`config.mk`:
```
export PLATFORM = asap7
export DESIGN_NAME = pipe_reg_bank
export DESIGN_NICKNAME = d
export VERILOG_FILES = /design/src/rtl/pipe_reg_bank.sv
export SDC_FILE = /design/constraint.sdc
export NUM_CORES = 1
export LEC_CHECK = 0
export ABC_CLOCK_PERIOD_IN_PS = 650
export BUFFER_PORTS_ARGS = -buffer_cell BUFx2_ASAP7_75t_R
export CORE_MARGIN = 1
export CORE_UTILIZATION = 55
export CORNER = WC
export CTS_CLUSTER_SIZE = 14
export DETAILED_ROUTE_END_ITERATION = 10
export GPL_TIMING_DRIVEN = 0
export PLACE_DENSITY = 0.88
export SLEW_MARGIN = 10
export SYNTH_ARGS = -nofsm -noshare
export SYNTH_HDL_FRONTEND = slang
export SYNTH_SLANG_ARGS = --single-unit
```
`constraint.sdc`:
```
# times in ps, capacitances in fF
create_clock -name clk -period 650 [get_ports clk]
set_clock_uncertainty 20 [all_clocks]
set_input_delay 195 -clock clk [delete_from_list [all_inputs] [get_ports clk]]
set_output_delay 195 -clock clk [all_outputs]
set_load 1 [all_outputs]
```
`src/rtl/pipe_reg_bank.sv`:
```
// pipe_reg_bank: per-channel holding register feeding a DEPTH-stage delay line with fresh flags.
// Define PIPE_REG_BANK_PARITY_EN to add even parity per stage and a sticky parity_err output.
module pipe_reg_bank #(
    parameter int unsigned DATA_WIDTH = 32,
    parameter int unsigned NUM_PORTS  = 2,
    parameter int unsigned DEPTH      = 2
) (
    input  logic                            clk,
    input  logic                            reset,
    input  logic [NUM_PORTS-1:0]            load,
    input  logic                            stall,
    input  logic                            flush,
    input  logic [NUM_PORTS*DATA_WIDTH-1:0] data_in,
    output logic [NUM_PORTS*DATA_WIDTH-1:0] data_out,
    output logic [NUM_PORTS-1:0]            fresh_out,
`ifdef PIPE_REG_BANK_PARITY_EN
    output logic [NUM_PORTS-1:0]            parity_err,
`endif
    output logic [NUM_PORTS*DATA_WIDTH-1:0] hold_out
);

    logic [NUM_PORTS-1:0][DATA_WIDTH-1:0]            hold_q;
    logic [NUM_PORTS-1:0][DEPTH-1:0][DATA_WIDTH-1:0] stage_q;
    logic [NUM_PORTS-1:0][DEPTH-1:0]                 fresh_q;
    logic [NUM_PORTS-1:0][DATA_WIDTH-1:0]            s0_d;

    // Value entering stage 0: a new load, otherwise the held value recirculates.
    always_comb begin
        s0_d = '0;
        for (int unsigned c = 0; c < NUM_PORTS; c++) begin
            s0_d[c] = load[c] ? data_in[c*DATA_WIDTH +: DATA_WIDTH] : hold_q[c];
        end
    end

    always_ff @(posedge clk or negedge reset) begin
        if (!reset) begin
            hold_q  <= '0;
            stage_q <= '0;
            fresh_q <= '0;
        end else if (flush) begin
            fresh_q <= '0;
        end else if (!stall) begin
            for (int unsigned c = 0; c < NUM_PORTS; c++) begin
                if (load[c]) begin
                    hold_q[c] <= data_in[c*DATA_WIDTH +: DATA_WIDTH];
                end
                stage_q[c][0] <= s0_d[c];
                fresh_q[c][0] <= load[c];
                for (int unsigned k = 1; k < DEPTH; k++) begin
                    stage_q[c][k] <= stage_q[c][k-1];
                    fresh_q[c][k] <= fresh_q[c][k-1];
                end
            end
        end
    end

`ifdef PIPE_REG_BANK_PARITY_EN
    logic [NUM_PORTS-1:0][DEPTH-1:0] par_q;
    logic [NUM_PORTS-1:0]            perr_q;

    always_ff @(posedge clk or negedge reset) begin
        if (!reset) begin
            par_q  <= '0;
            perr_q <= '0;
        end else if (flush) begin
            perr_q <= '0;
        end else if (!stall) begin
            for (int unsigned c = 0; c < NUM_PORTS; c++) begin
                par_q[c][0] <= ^s0_d[c];
                for (int unsigned k = 1; k < DEPTH; k++) begin
                    par_q[c][k] <= par_q[c][k-1];
                end
                if ((^stage_q[c][DEPTH-1]) != par_q[c][DEPTH-1]) begin
                    perr_q[c] <= 1'b1;
                end
            end
        end
    end

    assign parity_err = perr_q;
`endif

    always_comb begin
        data_out  = '0;
        hold_out  = '0;
        fresh_out = '0;
        for (int unsigned c = 0; c < NUM_PORTS; c++) begin
            data_out[c*DATA_WIDTH +: DATA_WIDTH] = stage_q[c][DEPTH-1];
            hold_out[c*DATA_WIDTH +: DATA_WIDTH] = hold_q[c];
            fresh_out[c]                         = fresh_q[c][DEPTH-1];
        end
    end

endmodule

```
Word level (Yosys, flattened, before mapping):

Cells that the tools add are included.

* bits in registers: 132
* output and inout bits: 130
* bits of input ports: 70

* eq/ne operators: 1
* reductions and logical operators: 3
* bitwise logic cells: 2
* muxes and demuxes: 4

Operator list (number)
* 32-bit 2-to-1 mux: 2
* 4-bit 2-to-1 mux: 2
* 3-bit AND reduction: 2
* 2-bit by 1-bit != test with 1-bit output, second input constant: 1
* 1-bit NOT: 2
* 2-bit AND reduction: 1

Longest topological paths before layout:

Gate-level depths: netlist of the first run.

* depth after elaboration: 2
* gate-level depth with buffers: 6

Worst setup path after synthesis of the first run:

No wires, ideal clock.

* path kind: input to register
* from: input stall
* to: register stage_q[29] (netlist bit)
* required time: 596.1 ps
* stages: 6
* data arrival time: 378.3 ps
* library setup time: 33.9 ps
* path slack: 217.8 ps
* path through: BUFx6f -> NOR2x2 -> BUFx12f -> BUFx6f -> AND3x1 -> AO21x2

* longest elaborated chain between the ends: 2

RTL lines
* start: declaration: RTL line 11 `input logic stall,`
* 1-bit NOT (no line)
* 3-bit AND reduction (no line)
* end signal: indexed assignment: RTL line 47 `stage_q[c][0] <= s0_d[c];`
* end signal: indexed assignment: RTL line 50 `stage_q[c][k] <= stage_q[c][k-1];`
* end: declaration: RTL line 23 `logic [NUM_PORTS-1:0][DEPTH-1:0][DATA_WIDTH-1:0] stage_q;`

Every way passes these cells.
A chain may end at the register's enable or synchronous reset.

Worst setup path in the final report of the first run:

* from: register fresh_q, in the netlist fresh_out[1]
* to: output fresh_out[1]

RTL lines
* start: declaration: RTL line 24 `logic [NUM_PORTS-1:0][DEPTH-1:0] fresh_q;`
* start signal: indexed assignment: RTL line 48 `fresh_q[c][0] <= load[c];`
* start signal: indexed assignment: RTL line 51 `fresh_q[c][k] <= fresh_q[c][k-1];`
* end: declaration: RTL line 15 `output logic [NUM_PORTS-1:0] fresh_out,`

No word-level cell between the ends.

==> results of run 1 <==
-- where the power goes --
part	leakage (nW)	total, mW	internal [mW]	switching, mW
Combinational	673	0.135	0.0709	0.0633
Sequential	318	0.213	0.198	0.0150
Clock	95.2	0.180	0.104	0.0759
Total	1090	0.528	0.373	0.154
-- path summary, 6_finish.rpt --
kind	startpoint	endpoint	slack, ps	depth (start not counted)
min in group clk	stage_q[23]$_DFFE_PN0P_	data_out[23]$_DFFE_PN0P_	75	2
max in group asynchronous	reset	stage_q[14]$_DFFE_PN0P_	378	3
worst max register to register	fresh_out[0]$_DFFE_PN0P_	fresh_out[0]$_DFFE_PN0P_	411	3
worst min register to register	stage_q[23]$_DFFE_PN0P_	data_out[23]$_DFFE_PN0P_	75	2
worst max-delay path	fresh_out[1]$_DFFE_PN0P_	fresh_out[1]	140	3
worst min-delay path	reset	stage_q[76]$_DFFE_PN0P_	52	1
-- routing by layer --
layer | up-vias | GRT usage, %
M1 | 2326 | -
M2 | 3314 | 22.3
M3 | 497 | 21.1
M4 | 136 | 4.30
M5 | 0 | 5.54
M6 | 0 | 0
M7 | - | 0
-- worst max-delay path: cells and delay by family (launching register included) --
| family | cells | cell delay [ps] |
|---|---|---|
| flip-flops | 1 | 99 |
| buffers and inverters | 3 | 76 |
-- flip-flops by register name, indices dropped and copies added (netlist names) --
name	cells
data_out	64
fresh_out	2
fresh_q	2
stage_q	64
-- logic make-up after synthesis --
group | count (synthesis) | share of synthesized area, %
flops | 132 | 58.4
simple gates | 137 | 14.2
compound gates | 132 | 15.7
buf+inv | 174 | 11.7
other cells | 1 | 0.0510
-- layout by cell type, fill, tap and decap left out, types with 4 or more instances in the layout --
master                   instances
BUFx10_ASAP7_75t_R              16
NAND2x1_ASAP7_75t_R             66
AND2x2_ASAP7_75t_R               4
AO21x2_ASAP7_75t_R              61
BUFx6f_ASAP7_75t_R              10
INVx3_ASAP7_75t_R                5
AND3x1_ASAP7_75t_R              64
BUFx4f_ASAP7_75t_R               8
DFFASRHQNx1_ASAP7_75t_R        132
TIEHIx1_ASAP7_75t_R            132
OA21x2_ASAP7_75t_R              66
BUFx2_ASAP7_75t_R              216
INVx1_ASAP7_75t_R              134
-- layout make-up --
type	count	area, sq um
clock buffers	21	3.97
flip-flops and latches	132	50.0
inverters	134	5.86
plain buffers	40	4.14
multi-input cells	269	25.6
fillers	748	36.7
repair buffers	198	15.2
well taps	90	2.62
tie cells	132	5.77
clock inverters	11	0.933
==> results.sh, run 1 <==
export IMPL_critPathArrivalTime_ps=295
export IMPL_final_min_clock_period_ps=510
export IMPL_fp_dieH_um=14.5
export IMPL_cpPeakStageDelay_ps=99
export IMPL_required_ps=435
export IMPL_postCtsSetupBuffers=0
export IMPL_initial_utilization_pct=56.8
export IMPL_fmax_mhz=1960
export IMPL_clkTransAtPathRegs_ps=22
export IMPL_core_sq_um=151
export IMPL_pin_count_of_the_biggest_net_entering_global_routing=47
export IMPL_hp_class="input port to asynchronous set/reset pin"
export IMPL_worst_pin_slew_ps=126
export IMPL_first_global_vias=5890
export IMPL_final_instance_count_excl_fillers=1027
export IMPL_top_fanout_value_on_the_critical_path=2
export IMPL_fin_crit_sh_pct=78.5
export IMPL_seq_area_frac_synth_pct=58.4
export IMPL_drt_m2_wl_um=572
export IMPL_tritoncts_num_buffers=17
export IMPL_io_pin_count=200
export IMPL_globalRoute_totalOverflow=0
export IMPL_crit_path_end_kind="output pin"
export IMPL_drt_pass1_iter_count=4
export IMPL_type_of_the_setup_path_with_the_least_slack="flop to output pin"
export IMPL_cts_resized=0
export IMPL_post_route_worst_setup_slack_ps=140
export IMPL_postSynth_asyncResetShare_pct=100
export IMPL_final_total_power_mw=0.528
export IMPL_cts_root_buf="BUFx4_ASAP7_75t_R"
export IMPL_synth_ff_type="DFFASRHQNx1_ASAP7_75t_R"
export IMPL_netlist_instances=576
export IMPL_layout_nets=994
export IMPL_report_final_hold_viol_count=0
export IMPL_buffer_ports_inserted=196
export IMPL_cell_area_after_synthesis_sq_um=85.7
export IMPL_syn_to_final_growth_pct=33.2
export IMPL_final_area_sq_um=114
export IMPL_grt_setup_unrepaired="no"
export IMPL_crit_slowest_cell="DFFASRHQNx1_ASAP7_75t_R"
export IMPL_top_signal_layer_used="M5"
export IMPL_post_dp_cell_area_sq_um=109
export IMPL_grt_total_usage_pct=10.7
export IMPL_gpl_final_weighted_congestion=0.570
export IMPL_route_m3_wl_um=870
export IMPL_postRouteWirelength_um=1820
export IMPL_finalSetupViolations=0
export IMPL_dp_cells=995
export IMPL_maxSlewHeadroom_pct=60.6
export IMPL_synthMostInstantiatedCell="INVx1_ASAP7_75t_R"
export IMPL_drt_wirelength_per_cell_um=1.77
export IMPL_max_clock_path_buffers=2
export IMPL_clock_tree_htree_level_count=4
export IMPL_rows=45
export IMPL_n_antenna_cell=0
export IMPL_synth_yosys_warnings=1
export IMPL_route_antenna_remaining_nets=0
export IMPL_maxCapViolCount=0
export IMPL_routed_via_count=6273
export IMPL_leakagePower_nw=1090
export IMPL_ir_worst_vdd_mv=1.95
export IMPL_timing_final_max_slew_violations=0
export IMPL_drt_iter0_markers=115
export IMPL_via_per_inst=6.11
export IMPL_finalCoreUtilization_pct=75.7
export IMPL_hpwl_um=1410
export IMPL_worstPathCellList="INVx1 -> BUFx2 -> BUFx2"
export IMPL_die_area_sq_um=210
export IMPL_top_cells_by_area_synth="DFFASRHQNx1_ASAP7_75t_R (58%), OA21x2_ASAP7_75t_R (7.9%), AO21x2_ASAP7_75t_R (7.3%)"
export IMPL_wire_length_of_the_first_global_routing_pass_um=2860
export IMPL_worst_case_hold_slack_ps=52.1
export IMPL_cts_tree="built"
export IMPL_yosysTopAreaCell="DFFASRHQNx1_ASAP7_75t_R"
export IMPL_critical_path_most_common_cell="BUFx2_ASAP7_75t_R"
export IMPL_setup_tns_final_ps=0
export IMPL_netlist_top_cells_count="INVx1_ASAP7_75t_R (134), DFFASRHQNx1_ASAP7_75t_R (132), NAND2x1_ASAP7_75t_R (66), OA21x2_ASAP7_75t_R (66), AND3x1_ASAP7_75t_R (64)"
export IMPL_fp_dieW_um=14.5
export IMPL_post_route_cells_drive_above_1_share_pct=43.3
export IMPL_detailroute_wirelength_m4_um=244
export IMPL_drc=0
export IMPL_placement_setup_worst_slack_ps=190
export IMPL_clock_sinks=132
export IMPL_syn_mean_instance_area_sq_um=0.149
export IMPL_power_per_cell_area_mw_per_mm2=4630
export IMPL_worst_skew_pair_latency_ps=121
export IMPL_netlist_cell_type_count=17
export IMPL_cts_hold_fix_buffers=0
export IMPL_synth_seq_cells=132
export IMPL_run_status="finished clean"
export IMPL_share_of_the_synthesized_area_in_the_top_cell_type_pct=58.4
export IMPL_startpoint_type_of_the_worst_setup_path="flop"
No activity file was read; power rests on OpenSTA's default activity.
==> run 2, diff against run 1 <==
ABC_CLOCK_PERIOD_IN_PS = 470   (was 650)
CORE_UTILIZATION = 53   (was 55)
PLACE_DENSITY = 0.85   (was 0.88)
clock period = 470 ps   (was 650 ps; I/O delays follow)
==> results.sh, run 2 (synthesis results as in run 1) <==
export IMPL_num_fill_cells=834
export IMPL_grt_total_usage_pct=10.8
export IMPL_drt_wirelength_per_cell_um=1.84
export IMPL_route_m3_wl_um=898
export IMPL_leakagePower_nw=1090
export IMPL_hpwl_um=1440
export IMPL_fmax_mhz=2200
export IMPL_gpl_final_weighted_congestion=0.589
export IMPL_clkTransAtPathRegs_ps=22
export IMPL_first_global_vias=6009
export IMPL_max_clock_path_buffers=2
export IMPL_maxSlewHeadroom_pct=65.9
export IMPL_layout_nets=996
export IMPL_cts_resized=0
export IMPL_drt_m2_wl_um=614
export IMPL_layout_commonest_cell="BUFx2_ASAP7_75t_R"
export IMPL_worst_pin_slew_ps=109
export IMPL_fp_dieW_um=14.7
export IMPL_clock_tree_htree_level_count=4
export IMPL_setup_tns_final_ps=0
export IMPL_pin_count_of_the_biggest_net_entering_global_routing=53
export IMPL_hp_class="input port to asynchronous set/reset pin"
export IMPL_io_pin_count=200
export IMPL_buffer_ports_inserted=196
export IMPL_top_fanout_value_on_the_critical_path=2
export IMPL_wire_length_of_the_first_global_routing_pass_um=2930
export IMPL_final_total_power_mw=0.742
export IMPL_fp_dieH_um=14.7
export IMPL_worst_skew_pair_latency_ps=121
export IMPL_maxCapViolCount=0
export IMPL_globalRoute_totalOverflow=0
export IMPL_rows=46
export IMPL_timing_final_max_slew_violations=0
export IMPL_type_of_the_setup_path_with_the_least_slack="flop to output pin"
export IMPL_clock_sinks=132
export IMPL_report_final_hold_viol_count=0
export IMPL_die_area_sq_um=217
export IMPL_cts_root_buf="BUFx4_ASAP7_75t_R"
export IMPL_run_status="finished clean"
export IMPL_routed_via_count=6261
export IMPL_critPathArrivalTime_ps=293
export IMPL_finalSetupViolations=0
export IMPL_final_min_clock_period_ps=454
export IMPL_ir_worst_vdd_mv=2.64
export IMPL_drt_iter0_markers=128
export IMPL_postRouteWirelength_um=1890
export IMPL_mostFrequentLayoutCells="BUFx2_ASAP7_75t_R (220), INVx1_ASAP7_75t_R (134), DFFASRHQNx1_ASAP7_75t_R (132), TIEHIx1_ASAP7_75t_R (132)"
export IMPL_post_route_cells_drive_above_1_share_pct=43.3
export IMPL_detailroute_wirelength_m4_um=260
export IMPL_n_antenna_cell=0
export IMPL_fin_crit_sh_pct=96.7
export IMPL_required_ps=309
export IMPL_crit_reg2reg_launch="fresh_out[0]$_DFFE_PN0P_"
export IMPL_syn_to_final_growth_pct=33.7
export IMPL_timing_critical_path_from="fresh_out[1]$_DFFE_PN0P_"
export IMPL_via_per_inst=6.09
export IMPL_startpoint_type_of_the_worst_setup_path="flop"
export IMPL_crit_path_end_kind="output pin"
export IMPL_route_antenna_remaining_nets=0
export IMPL_tritoncts_num_buffers=17
export IMPL_core_sq_um=158
export IMPL_initial_utilization_pct=54.4
export IMPL_cts_tree="built"
export IMPL_drc=0
export IMPL_power_per_cell_area_mw_per_mm2=6480
export IMPL_grt_setup_unrepaired="no"
export IMPL_drt_pass1_iter_count=4
[run 2: cell count changes in the layout (fill, tap and decap cells not counted), sizes merged]
cell / before / now
INV: 145 / 136
BUF: 259 / 267
[run 2: routing by layer]
metal,part of all wire [%],vias up,GRT usage [%]
M7,0,-,0
M6,0,0,0
M5,6.1,0,4.50
M4,14,124,5.11
M3,48,465,21.6
M2,33,3345,22.4
M1,-,2327,-
[run 2: final timing paths]
kind	endpoint	slack, ps	cells after the start
max	fresh_out[1]	16	3
min	data_out[27]$_DFFE_PN0P_	21	2
max reg2reg	fresh_out[0]$_DFFE_PN0P_	211	4
min reg2reg	data_out[9]$_DFFE_PN0P_	76	2
max in group asynchronous	stage_q[81]$_DFFE_PN0P_	278	3
min in group clk	fresh_q[2]$_DFFE_PN0P_	48	3
[run 2: repair_timing]
action | CTS | global route
hold buffers | 1 | 0
endpoints found under the setup margin | 0 | 1
setup buffers | 0 | 1
hold endpoints to repair | 8 | 0
[run 2: power by group]
part           switching, mW  internal, mW  total [mW]
registers             0.0211         0.274       0.295
clock network         0.0939         0.166       0.260
logic                 0.0881        0.0983       0.187
[run 2: layout make-up]
cell class	count	area, sq um	share of cell area (%)
Multi-Input combinational cell	269	25.6	22.4
Timing Repair Buffer	200	15.4	13.4
Clock inverter	2	0.146	0.127
Sequential cell	132	50.0	43.7
Inverter	134	5.86	5.12
Buffer	40	4.14	3.62
Tie cell	132	5.77	5.04
Clock buffer	27	4.90	4.28
Tap cell	92	2.68	2.34
[run 2: critical path, cell delays in order, from the launching register on]
cell                     delay [ps]
DFFASRHQNx1_ASAP7_75t_R          98
INVx1_ASAP7_75t_R                19
BUFx2_ASAP7_75t_R                27
BUFx2_ASAP7_75t_R                27
[run 2: per-stage QoR]
step	worst slack (ps)	cells	hold slack (ps)	util, %	cell area, sq um
2_1_floorplan	91.8	707	80.0	-	91.4
3_3_place_gp	-98.6	995	81.0	68.8	108
3_5_place_dp	61.6	997	81.5	69.4	109
4_1_cts	10.3	1027	21.4	72.6	114
5_1_grt	0.936	1028	17.7	72.7	115
6_report	15.7	1028	21.4	72.7	115
==> run 3, diff against run 2 <==
CELL_PAD_IN_SITES_DETAIL_PLACEMENT = 1   (was unset)
CELL_PAD_IN_SITES_GLOBAL_PLACEMENT = 1   (was unset)
CORE_UTILIZATION = 42   (was 53)
==> results.sh, run 3 (synthesis results as in run 1) <==
export IMPL_postRouteWirelength_um=2070
export IMPL_gr_usage_m4_pct=4.45
export IMPL_grt_setup_unrepaired="no"
export IMPL_routed_via_count=6298
export IMPL_finalSetupViolations=0
export IMPL_fin_crit_sh_pct=96.0
export IMPL_drc=0
export IMPL_io_pin_count=200
export IMPL_worstRegToRegCells=4
export IMPL_tritoncts_num_buffers=17
export IMPL_fp_dieH_um=16.3
export IMPL_max_clock_path_buffers=2
export IMPL_cpPeakStageDelay_ps=93
export IMPL_core_sq_um=200
export IMPL_finalCoreUtilization_pct=57.7
export IMPL_timing_final_max_slew_violations=0
export IMPL_mostFrequentLayoutCells="BUFx2_ASAP7_75t_R (219), INVx1_ASAP7_75t_R (134), DFFASRHQNx1_ASAP7_75t_R (132), TIEHIx1_ASAP7_75t_R (132)"
export IMPL_required_ps=309
export IMPL_type_of_the_setup_path_with_the_least_slack="flop to output pin"
export IMPL_maxCapViolCount=0
export IMPL_buffer_ports_inserted=196
export IMPL_global_route_peak_usage_layer="M2"
export IMPL_post_dp_cell_area_sq_um=110
export IMPL_globalRoute_totalOverflow=0
export IMPL_worst_pin_slew_ps=100
export IMPL_via_per_inst=6.03
export IMPL_cts_root_buf="BUFx4_ASAP7_75t_R"
export IMPL_fp_dieW_um=16.3
export IMPL_layout_commonest_cell="BUFx2_ASAP7_75t_R"
export IMPL_crit_slowest_cell="DFFASRHQNx1_ASAP7_75t_R"
export IMPL_crit_buf_inv=3
export IMPL_clock_sinks=132
export IMPL_first_global_vias=6072
export IMPL_critPathArrivalTime_ps=290
export IMPL_critical_path_top_delay_family="flip-flops"
export IMPL_hpwl_um=1580
export IMPL_worst_skew_pair_latency_ps=125
export IMPL_post_route_cells_drive_above_1_share_pct=43.6
export IMPL_drt_iter0_markers=75
export IMPL_startpoint_type_of_the_worst_setup_path="flop"
export IMPL_final_instance_count_excl_fillers=1045
export IMPL_maxSlewHeadroom_pct=68.6
export IMPL_clock_tree_htree_level_count=4
export IMPL_route_antenna_remaining_nets=0
export IMPL_hp_class="input port to asynchronous set/reset pin"
export IMPL_num_fill_cells=1498
export IMPL_post_route_worst_setup_slack_ps=18.8
export IMPL_crit_reg2reg_launch="fresh_out[1]$_DFFE_PN0P_"
export IMPL_top_fanout_value_on_the_critical_path=2
export IMPL_placement_setup_worst_slack_ps=60.8
export IMPL_drt_pass1_iter_count=4
export IMPL_run_status="finished clean"
export IMPL_dp_cells=1010
export IMPL_critical_path_most_common_cell="BUFx2_ASAP7_75t_R"
export IMPL_pin_count_of_the_biggest_net_entering_global_routing=49
export IMPL_initial_utilization_pct=42.8
export IMPL_syn_to_final_growth_pct=34.7
export IMPL_layout_nets=998
export IMPL_final_area_sq_um=115
export IMPL_worstPathCellList="INVx1 -> BUFx2 -> BUFx2"
export IMPL_crit_path_end_kind="output pin"
export IMPL_rows=52
export IMPL_r2r_slack_ps=211
export IMPL_leakagePower_nw=1100
export IMPL_die_area_sq_um=265
export IMPL_clkTransAtPathRegs_ps=22
export IMPL_grt_util_m3_pct=18.8
export IMPL_use_m2_pct=20.7
export IMPL_fmax_mhz=2220
export IMPL_power_per_cell_area_mw_per_mm2=6490
export IMPL_final_min_clock_period_ps=451
export IMPL_ir_worst_vdd_mv=2.24
export IMPL_final_total_power_mw=0.749
export IMPL_gpl_final_weighted_congestion=0.567
export IMPL_drt_wirelength_per_cell_um=1.98
export IMPL_cts_tree="built"
export IMPL_r2r_end="fresh_out[1]$_DFFE_PN0P_"
export IMPL_n_antenna_cell=0
export IMPL_report_final_hold_viol_count=0
export IMPL_grt_total_usage_pct=9.62
export IMPL_wire_length_of_the_first_global_routing_pass_um=3200
run 3: cell types whose count changed in the layout (fill, tap and decap cells not counted):
cell | before | now
BUFx16f_ASAP7_75t_R | 0 | 1
INVx4_ASAP7_75t_R | 0 | 2
BUFx8_ASAP7_75t_R | 4 | 3
INVx6_ASAP7_75t_R | 0 | 1
INVx5_ASAP7_75t_R | 0 | 3
BUFx10_ASAP7_75t_R | 19 | 18
BUFx2_ASAP7_75t_R | 220 | 219
INVx3_ASAP7_75t_R | 2 | 3
run 3: layout make-up:
class / instances / area, sq um / area share [%]
clock inverters: 9 / 0.816 / 0.707
multi-input cells: 269 / 25.6 / 22.2
plain buffers: 40 / 4.14 / 3.59
well taps: 104 / 3.03 / 2.63
repair buffers: 202 / 15.8 / 13.7
tie cells: 132 / 5.77 / 5.00
inverters: 134 / 5.86 / 5.08
clock buffers: 23 / 4.37 / 3.79
flip-flops and latches: 132 / 50.0 / 43.3
run 3: layer usage:
layer / vias to the layer above / wire length [um]
M3: 418 / 960
M1: 2334 / -
M7: - / 0
M4: 122 / 233
M6: 0 / 0
M2: 3424 / 757
M5: 0 / 115
run 3: how the worst max path moves through the flow:
stage,from,endpoint,slack [ps],depth (start not counted)
2_1_floorplan,stall,stage_q[29]$_DFFE_PN0P_,92,6
3_3_place_gp,reset,data_out[59]$_DFFE_PN0P_,-110,1
3_5_place_dp,flush,data_out[57]$_DFFE_PN0P_,61,5
4_1_cts,fresh_out[0]$_DFFE_PN0P_,fresh_out[0],5,3
5_1_grt,fresh_out[1]$_DFFE_PN0P_,fresh_out[1],2,3
6_report,fresh_out[0]$_DFFE_PN0P_,fresh_out[0],19,3
run 3: what timing repair did:
action,CTS,global route
gates resized for setup,0,0
hold endpoints to repair,5,0
hold buffers,1,0
setup buffers,0,2
endpoints found under the setup margin,0,2
run 3: report_power, final:
| group | switching, mW | total [mW] | leakage (nW) | internal, mW |
|---|---|---|---|---|
| logic | 0.0890 | 0.189 | 683 | 0.0990 |
| registers | 0.0207 | 0.294 | 318 | 0.273 |
| clock network | 0.108 | 0.266 | 102 | 0.157 |
| total | 0.218 | 0.749 | 1100 | 0.530 |
run 3: worst reg2reg max path, stage delays in order, from the launching register on:
cell	delay (ps)
DFFASRHQNx1_ASAP7_75t_R	92
BUFx2_ASAP7_75t_R	39
NAND2x1_ASAP7_75t_R	16
OA211x2_ASAP7_75t_R	38
BUFx2_ASAP7_75t_R	26
run 3: metrics by stage:
stage,setup TNS (ps),hold WS (ps)
after global placement,-13311,80.6
final,0,11.2
after global routing,0,3.87
after CTS,0,8.48
after detailed placement,0,82.3
after floorplan,0,80.0
